File: config.mk
export PLATFORM = asap7
export DESIGN_NAME = arb8_burst_flat
export DESIGN_NICKNAME = d
export VERILOG_FILES = /design/src/rtl/arb8_burst_pkg.sv /design/src/rtl/arb8_burst_if.sv /design/src/rtl/arb8_burst_rr_pick8.sv /design/src/rtl/arb8_burst.sv /design/src/flat_wrapper.sv
export SDC_FILE = /design/constraint.sdc
export NUM_CORES = 1
export LEC_CHECK = 0
export ABC_AREA = 1
export BUFFER_PORTS_ARGS = -buffer_cell BUFx4_ASAP7_75t_R
export CORE_ASPECT_RATIO = 0.75
export CORE_UTILIZATION = 45
export CORNER = WC
export CTS_CLUSTER_SIZE = 10
export DETAILED_ROUTE_END_ITERATION = 16
export PLACE_DENSITY_LB_ADDON = 0.05
export REMOVE_ABC_BUFFERS = 1
export SLEW_MARGIN = 15
export SYNTH_ARGS = -nofsm -noshare
export SYNTH_HDL_FRONTEND = slang
export SYNTH_HIERARCHICAL = 1
export SYNTH_MINIMUM_KEEP_SIZE = 0
export SYNTH_SLANG_ARGS = --single-unit
File: constraint.sdc
# times in ps, capacitances in fF
create_clock -name clk -period 1630 [get_ports clk]
set_input_delay 326 -clock clk [delete_from_list [all_inputs] [get_ports clk]]
set_output_delay 326 -clock clk [all_outputs]
set_load 0.5 [all_outputs]
File: src/rtl/arb8_burst_pkg.sv
// Shared constants, state encoding and grant decode for the 8-way burst arbiter.
// Latency: n/a (declarations only).
// Backpressure: n/a.
// Contents: N_REQ, SEL_W, DEFAULT_DW, DEFAULT_TIMEOUT, state_t, onehot8().
package arb8_pkg;

  localparam int N_REQ           = 8;
  localparam int SEL_W           = 3;
  localparam int DEFAULT_DW      = 8;
  localparam int DEFAULT_TIMEOUT = 16;

  typedef enum logic {
    IDLE = 1'b0,
    BUSY = 1'b1
  } state_t;

  // Grant vector for a requester index.
  function automatic logic [N_REQ-1:0] onehot8(input logic [SEL_W-1:0] idx);
    return N_REQ'(1) << idx;
  endfunction

endpackage

File: src/rtl/arb8_burst_if.sv
// Requester/resource bundle between the mux8/demux8 steering and the shared consumer.
// Latency: n/a (wires only).
// Backpressure: res_ready from the consumer stalls the granted requester.
// Ports: req/req_last/req_data/res_ready into the arbiter; gnt/sel/busy/res_* out;
//        err_timeout exists only when ARB_TIMEOUT_EN is defined.
//        slave = arbiter side, master = requesters + consumer side.
interface arb8_burst_if #(
  parameter int DW = arb8_pkg::DEFAULT_DW
) ();

  logic [7:0]      req;
  logic [7:0]      req_last;
  logic [8*DW-1:0] req_data;
  logic [7:0]      gnt;
  logic [2:0]      sel;
  logic            busy;
  logic            res_valid;
  logic [DW-1:0]   res_data;
  logic            res_last;
  logic            res_ready;
`ifdef ARB_TIMEOUT_EN
  logic            err_timeout;

  modport slave (
    input  req, req_last, req_data, res_ready,
    output gnt, sel, busy, res_valid, res_data, res_last, err_timeout
  );

  modport master (
    output req, req_last, req_data, res_ready,
    input  gnt, sel, busy, res_valid, res_data, res_last, err_timeout
  );
`else
  modport slave (
    input  req, req_last, req_data, res_ready,
    output gnt, sel, busy, res_valid, res_data, res_last
  );

  modport master (
    output req, req_last, req_data, res_ready,
    input  gnt, sel, busy, res_valid, res_data, res_last
  );
`endif

endinterface

File: src/rtl/arb8_burst_rr_pick8.sv
// Round-robin picker: first asserted request at or after ptr, wrapping mod 8.
// Latency: combinational.
// Backpressure: none.
// Ports: req[7:0], ptr[2:0] in; found (any request), idx[2:0] (winner) out.
module rr_pick8
  import arb8_pkg::*;
(
  input  logic [N_REQ-1:0] req,
  input  logic [SEL_W-1:0] ptr,
  output logic             found,
  output logic [SEL_W-1:0] idx
);

  logic [N_REQ-1:0] rot;
  logic [SEL_W-1:0] off;

  // Rotate so that bit 0 is the requester at ptr.
  always_comb begin
    rot = '0;
    for (int i = 0; i < N_REQ; i++) begin
      logic [SEL_W-1:0] j;
      j      = ptr + SEL_W'(i);
      rot[i] = req[j];
    end
  end

  // Lowest set bit of the rotated vector wins (scan downward, last hit sticks).
  always_comb begin
    off = '0;
    for (int i = N_REQ - 1; i >= 0; i--) begin
      if (rot[i]) off = SEL_W'(i);
    end
  end

  assign found = |req;
  assign idx   = ptr + off;

endmodule

File: src/rtl/arb8_burst.sv
// Per-burst round-robin arbiter sharing one resource port among 8 requesters.
// Latency: grant 1 cycle after req in IDLE; zero-bubble regrant after a last beat.
// Backpressure: res_ready low stalls the granted burst; no preemption (except timeout).
// Ports: clk, rst (sync, active-high); bus (arb8_burst_if.slave) carrying
//        req/req_last/req_data/res_ready in and gnt/sel/busy/res_valid/res_data/res_last out.
// Option: define ARB_TIMEOUT_EN to add the TIMEOUT parameter, a stall counter and
//         the err_timeout pulse that revokes a grant stuck for TIMEOUT cycles.
module arb8_burst
  import arb8_pkg::*;
#(
  parameter int DW = DEFAULT_DW
`ifdef ARB_TIMEOUT_EN
  ,
  parameter int TIMEOUT = DEFAULT_TIMEOUT
`endif
) (
  input logic         clk,
  input logic         rst,
  arb8_burst_if.slave bus
);

  state_t           state_q, state_d;
  logic [SEL_W-1:0] sel_q, sel_d;
  logic [SEL_W-1:0] ptr_q, ptr_d;

  logic             busy;
  logic             accept;
  logic             last_done;
  logic             timeout_hit;
  logic             release_gnt;
  logic [N_REQ-1:0] cand;
  logic [SEL_W-1:0] pick_ptr;
  logic             found;
  logic [SEL_W-1:0] pick_idx;

  // ---------------------------------------------------------------------------
  // Resource-side outputs: combinational from registered sel and live inputs.
  // ---------------------------------------------------------------------------
  assign busy          = (state_q == BUSY);
  assign bus.busy      = busy;
  assign bus.sel       = sel_q;
  assign bus.gnt       = busy ? onehot8(sel_q) : '0;
  assign bus.res_valid = busy & bus.req[sel_q];
  assign bus.res_data  = bus.req_data[int'(sel_q)*DW +: DW];
  assign bus.res_last  = bus.req_last[sel_q];

  assign accept      = bus.res_valid & bus.res_ready;
  assign last_done   = accept & bus.res_last;
  assign release_gnt = last_done | timeout_hit;

  // ---------------------------------------------------------------------------
  // Winner search. In IDLE search from ptr. In BUSY we search from sel+1, so the
  // holder naturally lands at lowest priority. A requester whose last beat is
  // being accepted still shows req high this cycle but has nothing left, so it
  // is masked out; after a timeout revocation it stays eligible (lowest prio).
  // ---------------------------------------------------------------------------
  always_comb begin
    cand     = bus.req;
    pick_ptr = ptr_q;
    if (busy) begin
      pick_ptr = sel_q + SEL_W'(1);
      if (last_done) cand = bus.req & ~onehot8(sel_q);
    end
  end

  rr_pick8 u_pick (
    .req   (cand),
    .ptr   (pick_ptr),
    .found (found),
    .idx   (pick_idx)
  );

  // ---------------------------------------------------------------------------
  // FSM
  // ---------------------------------------------------------------------------
  always_comb begin
    state_d = state_q;
    sel_d   = sel_q;
    ptr_d   = ptr_q;
    case (state_q)
      IDLE: begin
        if (found) begin
          sel_d   = pick_idx;
          state_d = BUSY;
        end
      end
      BUSY: begin
        if (release_gnt) begin
          ptr_d = sel_q + SEL_W'(1);
          if (found) sel_d = pick_idx;
          else       state_d = IDLE;
        end
      end
      default: state_d = IDLE;
    endcase
  end

  always_ff @(posedge clk) begin
    if (rst) begin
      state_q <= IDLE;
      sel_q   <= '0;
      ptr_q   <= '0;
    end else begin
      state_q <= state_d;
      sel_q   <= sel_d;
      ptr_q   <= ptr_d;
    end
  end

`ifdef ARB_TIMEOUT_EN
  // ---------------------------------------------------------------------------
  // Stall watchdog: counts BUSY cycles with no accepted beat since the last
  // accept or grant; reaching TIMEOUT revokes the grant at the next edge.
  // ---------------------------------------------------------------------------
  localparam int CNT_W = $clog2(TIMEOUT + 1);

  logic [CNT_W-1:0] cnt_q, cnt_d;
  logic             err_q;
  logic             new_grant;

  assign new_grant   = found & (~busy | release_gnt);
  assign timeout_hit = busy & (cnt_q == CNT_W'(TIMEOUT));

  always_comb begin
    cnt_d = cnt_q;
    if (state_d != BUSY || new_grant || accept) cnt_d = '0;
    else if (cnt_q != CNT_W'(TIMEOUT))            cnt_d = cnt_q + CNT_W'(1);
  end

  always_ff @(posedge clk) begin
    if (rst) begin
      cnt_q <= '0;
      err_q <= 1'b0;
    end else begin
      cnt_q <= cnt_d;
      err_q <= timeout_hit;
    end
  end

  assign bus.err_timeout = err_q;
`else
  assign timeout_hit = 1'b0;
`endif

endmodule
File: src/flat_wrapper.sv
// flat-port wrapper written by rule: the top's interface ports become plain ports
module arb8_burst_flat import arb8_pkg::*;
#(
  parameter int DW = DEFAULT_DW

)
  (clk, rst, bus_req, bus_req_last, bus_req_data, bus_res_ready, bus_gnt, bus_sel, bus_busy, bus_res_valid, bus_res_data, bus_res_last);
  arb8_burst_if #(.DW(DW)) bus_i ();
  input logic clk;
  input logic rst;
  input wire logic [$bits(bus_i.req)-1:0] bus_req;
  input wire logic [$bits(bus_i.req_last)-1:0] bus_req_last;
  input wire logic [$bits(bus_i.req_data)-1:0] bus_req_data;
  input wire logic [$bits(bus_i.res_ready)-1:0] bus_res_ready;
  output wire logic [$bits(bus_i.gnt)-1:0] bus_gnt;
  output wire logic [$bits(bus_i.sel)-1:0] bus_sel;
  output wire logic [$bits(bus_i.busy)-1:0] bus_busy;
  output wire logic [$bits(bus_i.res_valid)-1:0] bus_res_valid;
  output wire logic [$bits(bus_i.res_data)-1:0] bus_res_data;
  output wire logic [$bits(bus_i.res_last)-1:0] bus_res_last;
  assign bus_i.req = bus_req;
  assign bus_i.req_last = bus_req_last;
  assign bus_i.req_data = bus_req_data;
  assign bus_i.res_ready = bus_res_ready;
  assign bus_gnt = bus_i.gnt;
  assign bus_sel = bus_i.sel;
  assign bus_busy = bus_i.busy;
  assign bus_res_valid = bus_i.res_valid;
  assign bus_res_data = bus_i.res_data;
  assign bus_res_last = bus_i.res_last;
  arb8_burst #(.DW(DW)) u_core (.clk(clk), .rst(rst), .bus(bus_i));
endmodule
==> impl_metrics.json, run 1 <==
{
  "grt_max_degree": 21,
  "die_x_um": 12.20,
  "fillerInstances": 422,
  "clkLatencyLatePin_ps": 54,
  "peakVddDrop_mv": 1.280,
  "postCtsSetupRepairBufs": 0,
  "p_per_area_mw_per_mm2": 2652,
  "syn_inst": 321,
  "dieArea_um2": 117.8,
  "synth_simple_gate_area_share_pct": 28.55,
  "crit_type": "reg2reg",
  "fin_skew_ps": 2.773,
  "worst_pin_slew_ps": 235.7,
  "synthTopCellsByArea": "AOI21x1 14%, OAI21x1 12%, AO22x1 9.0%, NOR2x1 7.5%, NAND2x1 6.5%",
  "synthDistinctLibCells": 33,
  "outcome": "finished, final reports clean",
  "arrival_ps": 1123,
  "numCtsBuffers": 3,
  "p_leak_nw": 551.9,
  "post-place-ws_ps": 536.2,
  "htree_levels": 1,
  "io_buffers": 104,
  "synth_common_cells": "43 x AOI21x1, 36 x OAI21x1, 35 x INVx1",
  "setup_tns_ps": 0,
  "synth_top_area_share_pct": 14.27,
  "fin_crit_ps": 1087,
  "cts.sinks": 7,
  "syn_to_final_growth_pct": 28.42,
  "drc": 0,
  "cts_tree": "done",
  "post-route-period-util_pct": 66.67,
  "slew_headroom_pct": 26.33,
  "endpoint_kind": "flip-flop",
  "dp.cells": 467,
  "start_util_pct": 45.78,
  "clk_pin_slew_ps": 23,
  "yosys_warnings": 34,
  "core-area_um2": 76.75,
  "max_freq_ghz": 0.9202,
  "crit_fanout": 20,
  "fp-row-count": 28,
  "synthAdderAreaFrac_pct": 0.5809,
  "synth-compound-area-share_pct": 46.76,
  "fin_cells": 471,
  "gp_congestion": 0.5739,
  "final_net_count": 500,
  "die_h_um": 9.652,
  "layout-drive-gt1-share_pct": 42.89,
  "grt_pass1_vias": 3119,
  "hold_buffers": 0,
  "ioPinCount": 105,
  "synth_area_um2": 35.14,
  "yosysMostFrequentCell": "AOI21x1",
  "grt_setup_unrepaired": "no",
  "power_mw": 0.1197,
  "synth_comb_area_leader": "compound AO/OA/AOI/OAI gates",
  "vias": 3200,
  "grt_util_all_layers_pct": 10.05,
  "final_antenna_net_count": 0,
  "slew_viol_final": 0,
  "yosysSeqAreaShare_pct": 5.809,
  "drt_pass1_iterations": 3,
  "grt_pass1_wl_um": 1516,
  "clock-root-buffer": "BUFx2",
  "synthXorXnorAreaFrac_pct": 4.149,
  "totalWireLength_um": 927,
  "hp-class": "reg2reg",
  "dp_hpwl_um": 789.1,
  "synth_seq_cells": 7,
  "synth_largest_area_cell": "AOI21x1",
  "setup_ws_ps": 543.3,
  "grt-ovfl-total": 0,
  "antenna_cells": 0,
  "viasPerCell": 6.794,
  "wl_per_cell_um": 1.968,
  "drt-initial-drc-count": 44,
  "cap_violations": 0,
  "synthArstFlopShare_pct": 0,
  "finalSetupViolCount": 0,
  "synth_area_per_cell_um2": 0.1095,
  "synthFlopType": "DFFHQNx1",
  "crit_path_start_kind": "flip-flop",
  "cp_data_required_time_ps": 1666,
  "final_hold_viol_count": 0,
  "cts_resized": 0,
  "ctsLongestPathBuffers": 2
}
==> placed cells by master, fill, tap and decap left out <==
cell,instances
AND2x2,19
AND2x4,2
AND3x1,2
AND3x2,3
AO21x1,18
AO221x1,8
AO22x1,24
AOI21x1,43
BUFx2,6
BUFx4,104
DFFHQNx1,7
FAx1,1
INVx1,35
INVx2,5
INVx3,1
INVx4,3
INVx6,1
NAND2x1,26
NAND2x2,6
NAND3x1,4
NOR2x1,30
NOR2x2,6
OA21x2,13
OAI21x1,36
OR2x2,1
OR4x1,1
OR5x1,1
XNOR2x2,3
XOR2x1,1
XOR2x2,5
==> worst paths after layout <==
kind                     startpoint           endpoint  slack [ps]  cells past startpoint
hold reg to reg     u_core/ptr_q[1]    u_core/ptr_q[1]         102                      2
setup reg to reg  u_core/bus.sel[0]  u_core/bus.sel[2]         543                     19
setup / recovery  u_core/bus.sel[0]  u_core/bus.sel[2]         543                     19
hold / removal      u_core/ptr_q[1]    u_core/ptr_q[1]         102                      2
==> layer usage <==
metal	vias up	routed length, um	share of wire, %	GRT usage, %
M2	1641	367	40	22.98
M4	66	107	12	4.264
M6	0	0	0	0
M5	0	53	5.7	3.648
M7	-	0	0	0
M1	1282	-	-	-
M3	211	399	43	18.12
==> critical path: stages (launching register included) <==
cell and delay (ps):
DFFHQNx1 73, BUFx2 97, INVx3 75, NOR2x1 100, OR2x2 74, AO21x1 111
XNOR2x2 117, OAI21x1 28, AND3x2 54, NOR2x2 27, INVx1 21, AOI21x1 17
OAI21x1 28, AND3x2 52, FAx1 32, XNOR2x2 50, INVx1 20, XOR2x1 38
NAND3x1 20, AOI21x1 20
==> cell families (layout without fill, tap and decap cells) <==
group / count (synthesis) / count (layout)
xor gates and xnor gates: 9 / 9
DFF: 7 / 7
adders and majority gates: 1 / 1
AOI/OAI and AO/OA: 142 / 142
buffers and inverters: 61 / 155
and+or+nand+nor: 101 / 101
==> layout make-up <==
cell class              count  area [um^2]  area share [%]
clock buffers               4       0.2916          0.6462
inverters                  45        2.274           5.040
multi-input cells         253        28.12           62.33
flip-flops and latches      7        2.041           4.523
well taps                  56        1.633           3.619
repair buffers            106        10.76           23.84
==> flip-flops by register name (all words and copies together) (netlist names) <==
| register | count |
|---|---|
| u_core/bus.sel | 3 |
| u_core/ptr_q | 3 |
| u_core/bus.busy | 1 |
==> metrics by stage <==
step / utilization [%] / instance area [um^2] / hold slack [ps]
floorplan: - / 32.44 / 96.85
global placement: 58.42 / 44.83 / 101.1
detailed placement: 58.42 / 44.83 / 102.0
CTS: 58.80 / 45.13 / 103.3
global route: 58.80 / 45.13 / 108.9
finish: 58.80 / 45.13 / 102.0
==> power by group <==
group	leakage, nW	switching (mW)	internal (mW)
Combinational	529	0.0581	0.0496
Sequential	18.8	0.00237	0.00571
Clock	3.77	0.00145	0.00192
No activity file was read; power rests on OpenSTA's default activity.
==> run 2: changes to the inputs <==
clock period = 990 ps   (was 1630 ps; I/O delays follow)
==> run 2 against run 1 <==
  * Setup slack got worse by 450 ps
  * Total power increased by 65%
  * First-iteration DRC count decreased by 14%
  * Critical path depth increased by 3
  * Count of clock-buffer cells in the layout unchanged
  * Via count about the same
  * Worst hold slack improved by 0.97 ps
  * Cell area increased by 1.3%
  * Sequential share of layout area decreased by 0.058 points
  * Sequential cell count unchanged
  * Combinational power increased by 67%
  * Critical path type is now in2reg
==> impl_metrics.json, run 2 (synthesis results as in run 1) <==
{
  "outcome": "finished, final reports clean",
  "grt_pass1_vias": 3149,
  "peakVddDrop_mv": 1.787,
  "grt_max_degree": 19,
  "cts_resized": 0,
  "hp-class": "reg2reg",
  "final_common_cell": "BUFx4",
  "fin_cells": 478,
  "ioPinCount": 105,
  "final_net_count": 507,
  "min_to": "u_core/ptr_q[1]",
  "crit_fanout": 12,
  "route.m3.wl_um": 382,
  "fin_crit_ps": 892.7,
  "layout-drive-gt1-share_pct": 43.84,
  "fp-row-count": 28,
  "grt_pass1_wl_um": 1467,
  "arrival_ps": 925,
  "cts.sinks": 7,
  "drc": 0,
  "max_freq_ghz": 1.120,
  "io_buffers": 104,
  "r2r-start": "u_core/bus.sel[0]",
  "dp_hpwl_um": 786.6,
  "r2r-end": "u_core/bus.sel[2]",
  "slew_viol_final": 0,
  "cts_tree": "done",
  "slew_headroom_pct": 40.85,
  "drt-initial-drc-count": 38,
  "numCtsBuffers": 3,
  "p_per_area_mw_per_mm2": 4310,
  "grt-ovfl-total": 0,
  "reg2reg_depth": 22,
  "postCtsSetupRepairBufs": 0,
  "antenna_cells": 0,
  "fin_skew_ps": 3.005,
  "seq_area_um2": 2.041,
  "layout_common_cells": "104 x BUFx4, 43 x AOI21x1, 36 x OAI21x1, 35 x INVx1, 30 x NOR2x1",
  "clock-root-buffer": "BUFx2",
  "reg2reg_slack_ps": 98,
  "dp.cells": 474,
  "multiInputGateArea_um2": 28.12,
  "clk_pin_slew_ps": 23,
  "ctsLongestPathBuffers": 2,
  "wl_m2_um": 356,
  "grt_setup_unrepaired": "no",
  "gp_congestion": 0.5569,
  "grt_util_all_layers_pct": 9.689,
  "core-area_um2": 76.75,
  "start_util_pct": 45.78,
  "hold_path_depth": 2,
  "final_antenna_net_count": 0,
  "clkLatencyLatePin_ps": 55,
  "htree_levels": 1,
  "wl_per_cell_um": 1.908,
  "die_x_um": 12.20,
  "dieArea_um2": 117.8,
  "viasPerCell": 6.699,
  "syn_to_final_growth_pct": 30.08,
  "route.m4.wl_um": 112,
  "totalWireLength_um": 912,
  "final_hold_viol_count": 0,
  "finalSetupViolCount": 0,
  "hp-start": "u_core/ptr_q[1]",
  "setup_tns_ps": 0,
  "die_h_um": 9.652,
  "fillerInstances": 456,
  "vias": 3202,
  "drt_pass1_iterations": 2,
  "cp_data_required_time_ps": 1023,
  "endpoint_kind": "flip-flop",
  "crit_type": "in2reg",
  "worst_pin_slew_ps": 189.3,
  "cap_violations": 0,
  "crit_path_start_kind": "input port",
  "hold_buffers": 0,
  "post-route-period-util_pct": 90.17,
  "p_leak_nw": 565.2
}
==> run 2: final cells by class <==
type                    instances  share of cell area, %
multi-input cells             253                  61.53
repair buffers                113                  24.82
inverters                      45                  4.976
flip-flops and latches          7                  4.466
well taps                      56                  3.573
clock buffers                   4                 0.6380
==> run 2: power breakdown <==
part           leakage, nW  switching (mW)  internal [mW]
Combinational          543          0.0969         0.0826
Sequential            18.8         0.00188        0.00940
Clock                 3.77         0.00243        0.00316
Total                  565           0.101         0.0952
==> run 2: critical path: stages <==
cell,delay (ps)
BUFx4,34
INVx1,29
NOR2x2,21
OAI21x1,24
AOI21x1,25
NOR2x2,34
NOR2x2,56
AOI21x1,50
NOR2x1,39
OAI21x1,39
AND3x2,53
NOR2x2,25
INVx1,22
AOI21x1,17
OAI21x1,27
AND3x2,52
FAx1,32
XNOR2x2,49
INVx1,19
XOR2x1,36
NAND3x1,19
AOI21x1,20
==> run 2: metal layers <==
| layer | global-route usage, % | vias to the layer above | part of all wire [%] |
|---|---|---|---|
| M7 | 0 | - | 0 |
| M6 | 0 | 0 | 0 |
| M5 | 3.795 | 0 | 6.7 |
| M4 | 5.212 | 66 | 12 |
| M3 | 16.94 | 204 | 42 |
| M2 | 21.53 | 1636 | 39 |
| M1 | - | 1296 | - |
==> run 2: how the worst max path moves through the flow <==
| stage | start | end | slack (ps) | depth (start not counted) |
|---|---|---|---|---|
| floorplan | u_core/bus.sel[0] | u_core/bus.sel[2] | -56 | 18 |
| global placement | bus_req[7] | u_core/bus.sel[2] | 45 | 22 |
| detailed placement | bus_req[7] | u_core/bus.sel[2] | 35 | 22 |
| CTS | bus_req[7] | u_core/bus.sel[2] | 98 | 22 |
| global route | u_core/bus.sel[0] | u_core/bus.sel[2] | 53 | 22 |
| finish | bus_req[7] | u_core/bus.sel[2] | 97 | 22 |
==> run 2: stage by stage <==
stage | hold WS, ps | instance area (um^2) | worst slack [ps] | utilization [%] | power [mW]
floorplan | 96.85 | 32.44 | -55.87 | - | 0.1516
global placement | 101.2 | 45.42 | 44.74 | 59.18 | 0.1918
detailed placement | 100.7 | 45.42 | 34.66 | 59.18 | 0.1925
CTS | 102.0 | 45.71 | 97.71 | 59.56 | 0.1983
global route | 107.3 | 45.71 | 53.00 | 59.56 | 0.2070
finish | 102.9 | 45.71 | 97.33 | 59.56 | 0.1970
==> run 3: changes to the inputs <==
CORE_MARGIN = 0.75   (was default)
RECOVER_POWER = 50   (was default)
==> run 3 against run 2 <==
  * Largest power group unchanged
  * Cell count down 0.21%
  * Critical endpoint unchanged
  * Setup slack worse by 27 ps
  * Sequential share of layout area about the same
  * Sequential cell count unchanged
==> impl_metrics.json, run 3 (synthesis results as in run 1) <==
{
  "dieArea_um2": 107.1,
  "layout-drive-gt1-share_pct": 43.71,
  "cap_violations": 0,
  "grt-ovfl-total": 0,
  "fin_skew_ps": 3.520,
  "maxUsedRoutingLayer": "M5",
  "fp-row-count": 28,
  "grt_util_all_layers_pct": 10.19,
  "wl_per_cell_um": 1.853,
  "ctsLongestPathBuffers": 2,
  "slew_headroom_pct": 45.86,
  "drt_pass1_iterations": 2,
  "totalWireLength_um": 884,
  "finalSetupViolCount": 0,
  "htree_levels": 1,
  "clkLatencyLatePin_ps": 55,
  "fillerInstances": 469,
  "route.m4.wl_um": 98,
  "peakVddDrop_mv": 2.229,
  "route.m3.wl_um": 374,
  "crit_fanout": 19,
  "power_mw": 0.1972,
  "final_hold_viol_count": 0,
  "drt-initial-drc-count": 56,
  "grt_max_degree": 20,
  "crit_type": "reg2reg",
  "grt_pass1_vias": 3218,
  "core-area_um2": 76.75,
  "numCtsBuffers": 3,
  "cp_slowest_cell": "DFFHQNx1",
  "grt_pass1_wl_um": 1445,
  "gp_congestion": 0.5730,
  "start_util_pct": 45.78,
  "cp_cell_sequence": "BUFx2 > NAND2x1 > INVx1 > OAI21x1 > AOI21x1 > OAI21x1 > NOR2x2 > AOI21x1 > NOR2x1 > OAI21x1 > AND3x2 > NOR2x2 > INVx1 > AOI21x1 > OAI21x1 > AND3x2 > FAx1 > XNOR2x2 > INVx1 > XOR2x1 > NAND3x1 > AOI21x1",
  "syn_to_final_growth_pct": 29.87,
  "p_leak_nw": 563.2,
  "final_antenna_net_count": 0,
  "p_per_area_mw_per_mm2": 4320,
  "viasPerCell": 6.673,
  "clock-root-buffer": "BUFx2",
  "multiInputGateArea_um2": 28.12,
  "layout_common_cells": "104 x BUFx4, 43 x AOI21x1, 36 x OAI21x1, 35 x INVx1, 30 x NOR2x1",
  "post-route-period-util_pct": 92.92,
  "ioPinCount": 105,
  "crit_path_start_kind": "flip-flop",
  "slew_viol_final": 0,
  "cts.sinks": 7,
  "cts_resized": 0,
  "hp-class": "reg2reg",
  "io_buffers": 104,
  "final_net_count": 506,
  "clk_pin_slew_ps": 24,
  "cts_tree": "done",
  "drc": 0,
  "outcome": "finished, final reports clean",
  "arrival_ps": 956,
  "vias": 3183,
  "wl_m2_um": 358,
  "die_x_um": 11.70,
  "fin_crit_ps": 919.9,
  "endpoint_kind": "flip-flop",
  "hold_buffers": 0,
  "antenna_cells": 0,
  "cp_data_required_time_ps": 1027,
  "hold_slack_ps": 102.7,
  "worst_pin_slew_ps": 173.3,
  "grt_setup_unrepaired": "no",
  "cpPeakStageDelay_ps": 91,
  "max_freq_ghz": 1.087,
  "final_common_cell": "BUFx4",
  "seq_area_um2": 2.041,
  "dp_hpwl_um": 765,
  "die_h_um": 9.152,
  "postCtsSetupRepairBufs": 0
}
==> run 3: changes by cell type in the layout (fill, tap and decap cells not counted) <==
cell / change
BUFx2: -1
==> run 3: worst paths after layout <==
kind,from,endpoint,slack (ps),cells past startpoint
worst max-delay path,u_core/bus.sel[0],u_core/bus.sel[2],70,22
worst min-delay path,u_core/ptr_q[2],u_core/ptr_q[2],103,2
worst max register to register,u_core/bus.sel[0],u_core/bus.sel[2],70,22
worst min register to register,u_core/ptr_q[2],u_core/ptr_q[2],103,2
==> run 3: metal layers <==
layer  GRT usage, %  up-vias
M1                -     1293
M2            24.00     1626
M3            17.77      199
M4            4.333       65
M5            3.745        0
M6                0        0
M7                0        -
==> run 3: stage by stage <==
stage / TNS, ps / instances / cell area (um^2) / util, % / setup WS, ps
after floorplan: -66.87 / 305 / 32.44 / - / -55.87
after global placement: 0 / 473 / 45.36 / 59.10 / 44.63
after detailed placement: 0 / 473 / 45.36 / 59.10 / 35.22
after CTS: 0 / 477 / 45.65 / 59.48 / 82.04
after global routing: 0 / 477 / 45.64 / 59.46 / 22.94
final: 0 / 477 / 45.64 / 59.46 / 70.10
==> run 3: layout make-up <==
cell class	count	area share, %
Timing Repair Buffer	112	24.70
Inverter	45	4.984
Multi-Input combinational cell	253	61.63
Tap cell	56	3.578
Clock buffer	4	0.6390
Sequential cell	7	4.473
==> run 3: critical path: cells and delay by family, from the launching register on <==
| kind | cells | cell delay [ps] |
|---|---|---|
| adder cells (fa/ha/maj) | 1 | 32 |
| AO/OA/AOI/OAI | 8 | 231 |
| XOR/XNOR | 2 | 81 |
| flip-flops | 1 | 91 |
| AND/OR/NAND/NOR | 7 | 302 |
| buffers and inverters | 4 | 154 |
==> run 3: report_power, final <==
part | internal, mW | leakage (nW) | switching, mW | total (mW)
Combinational | 0.0825 | 541 | 0.0971 | 0.180
Clock | 0.00316 | 3.77 | 0.00250 | 0.00566
Sequential | 0.00940 | 18.8 | 0.00192 | 0.0113
Total | 0.0951 | 563 | 0.102 | 0.197
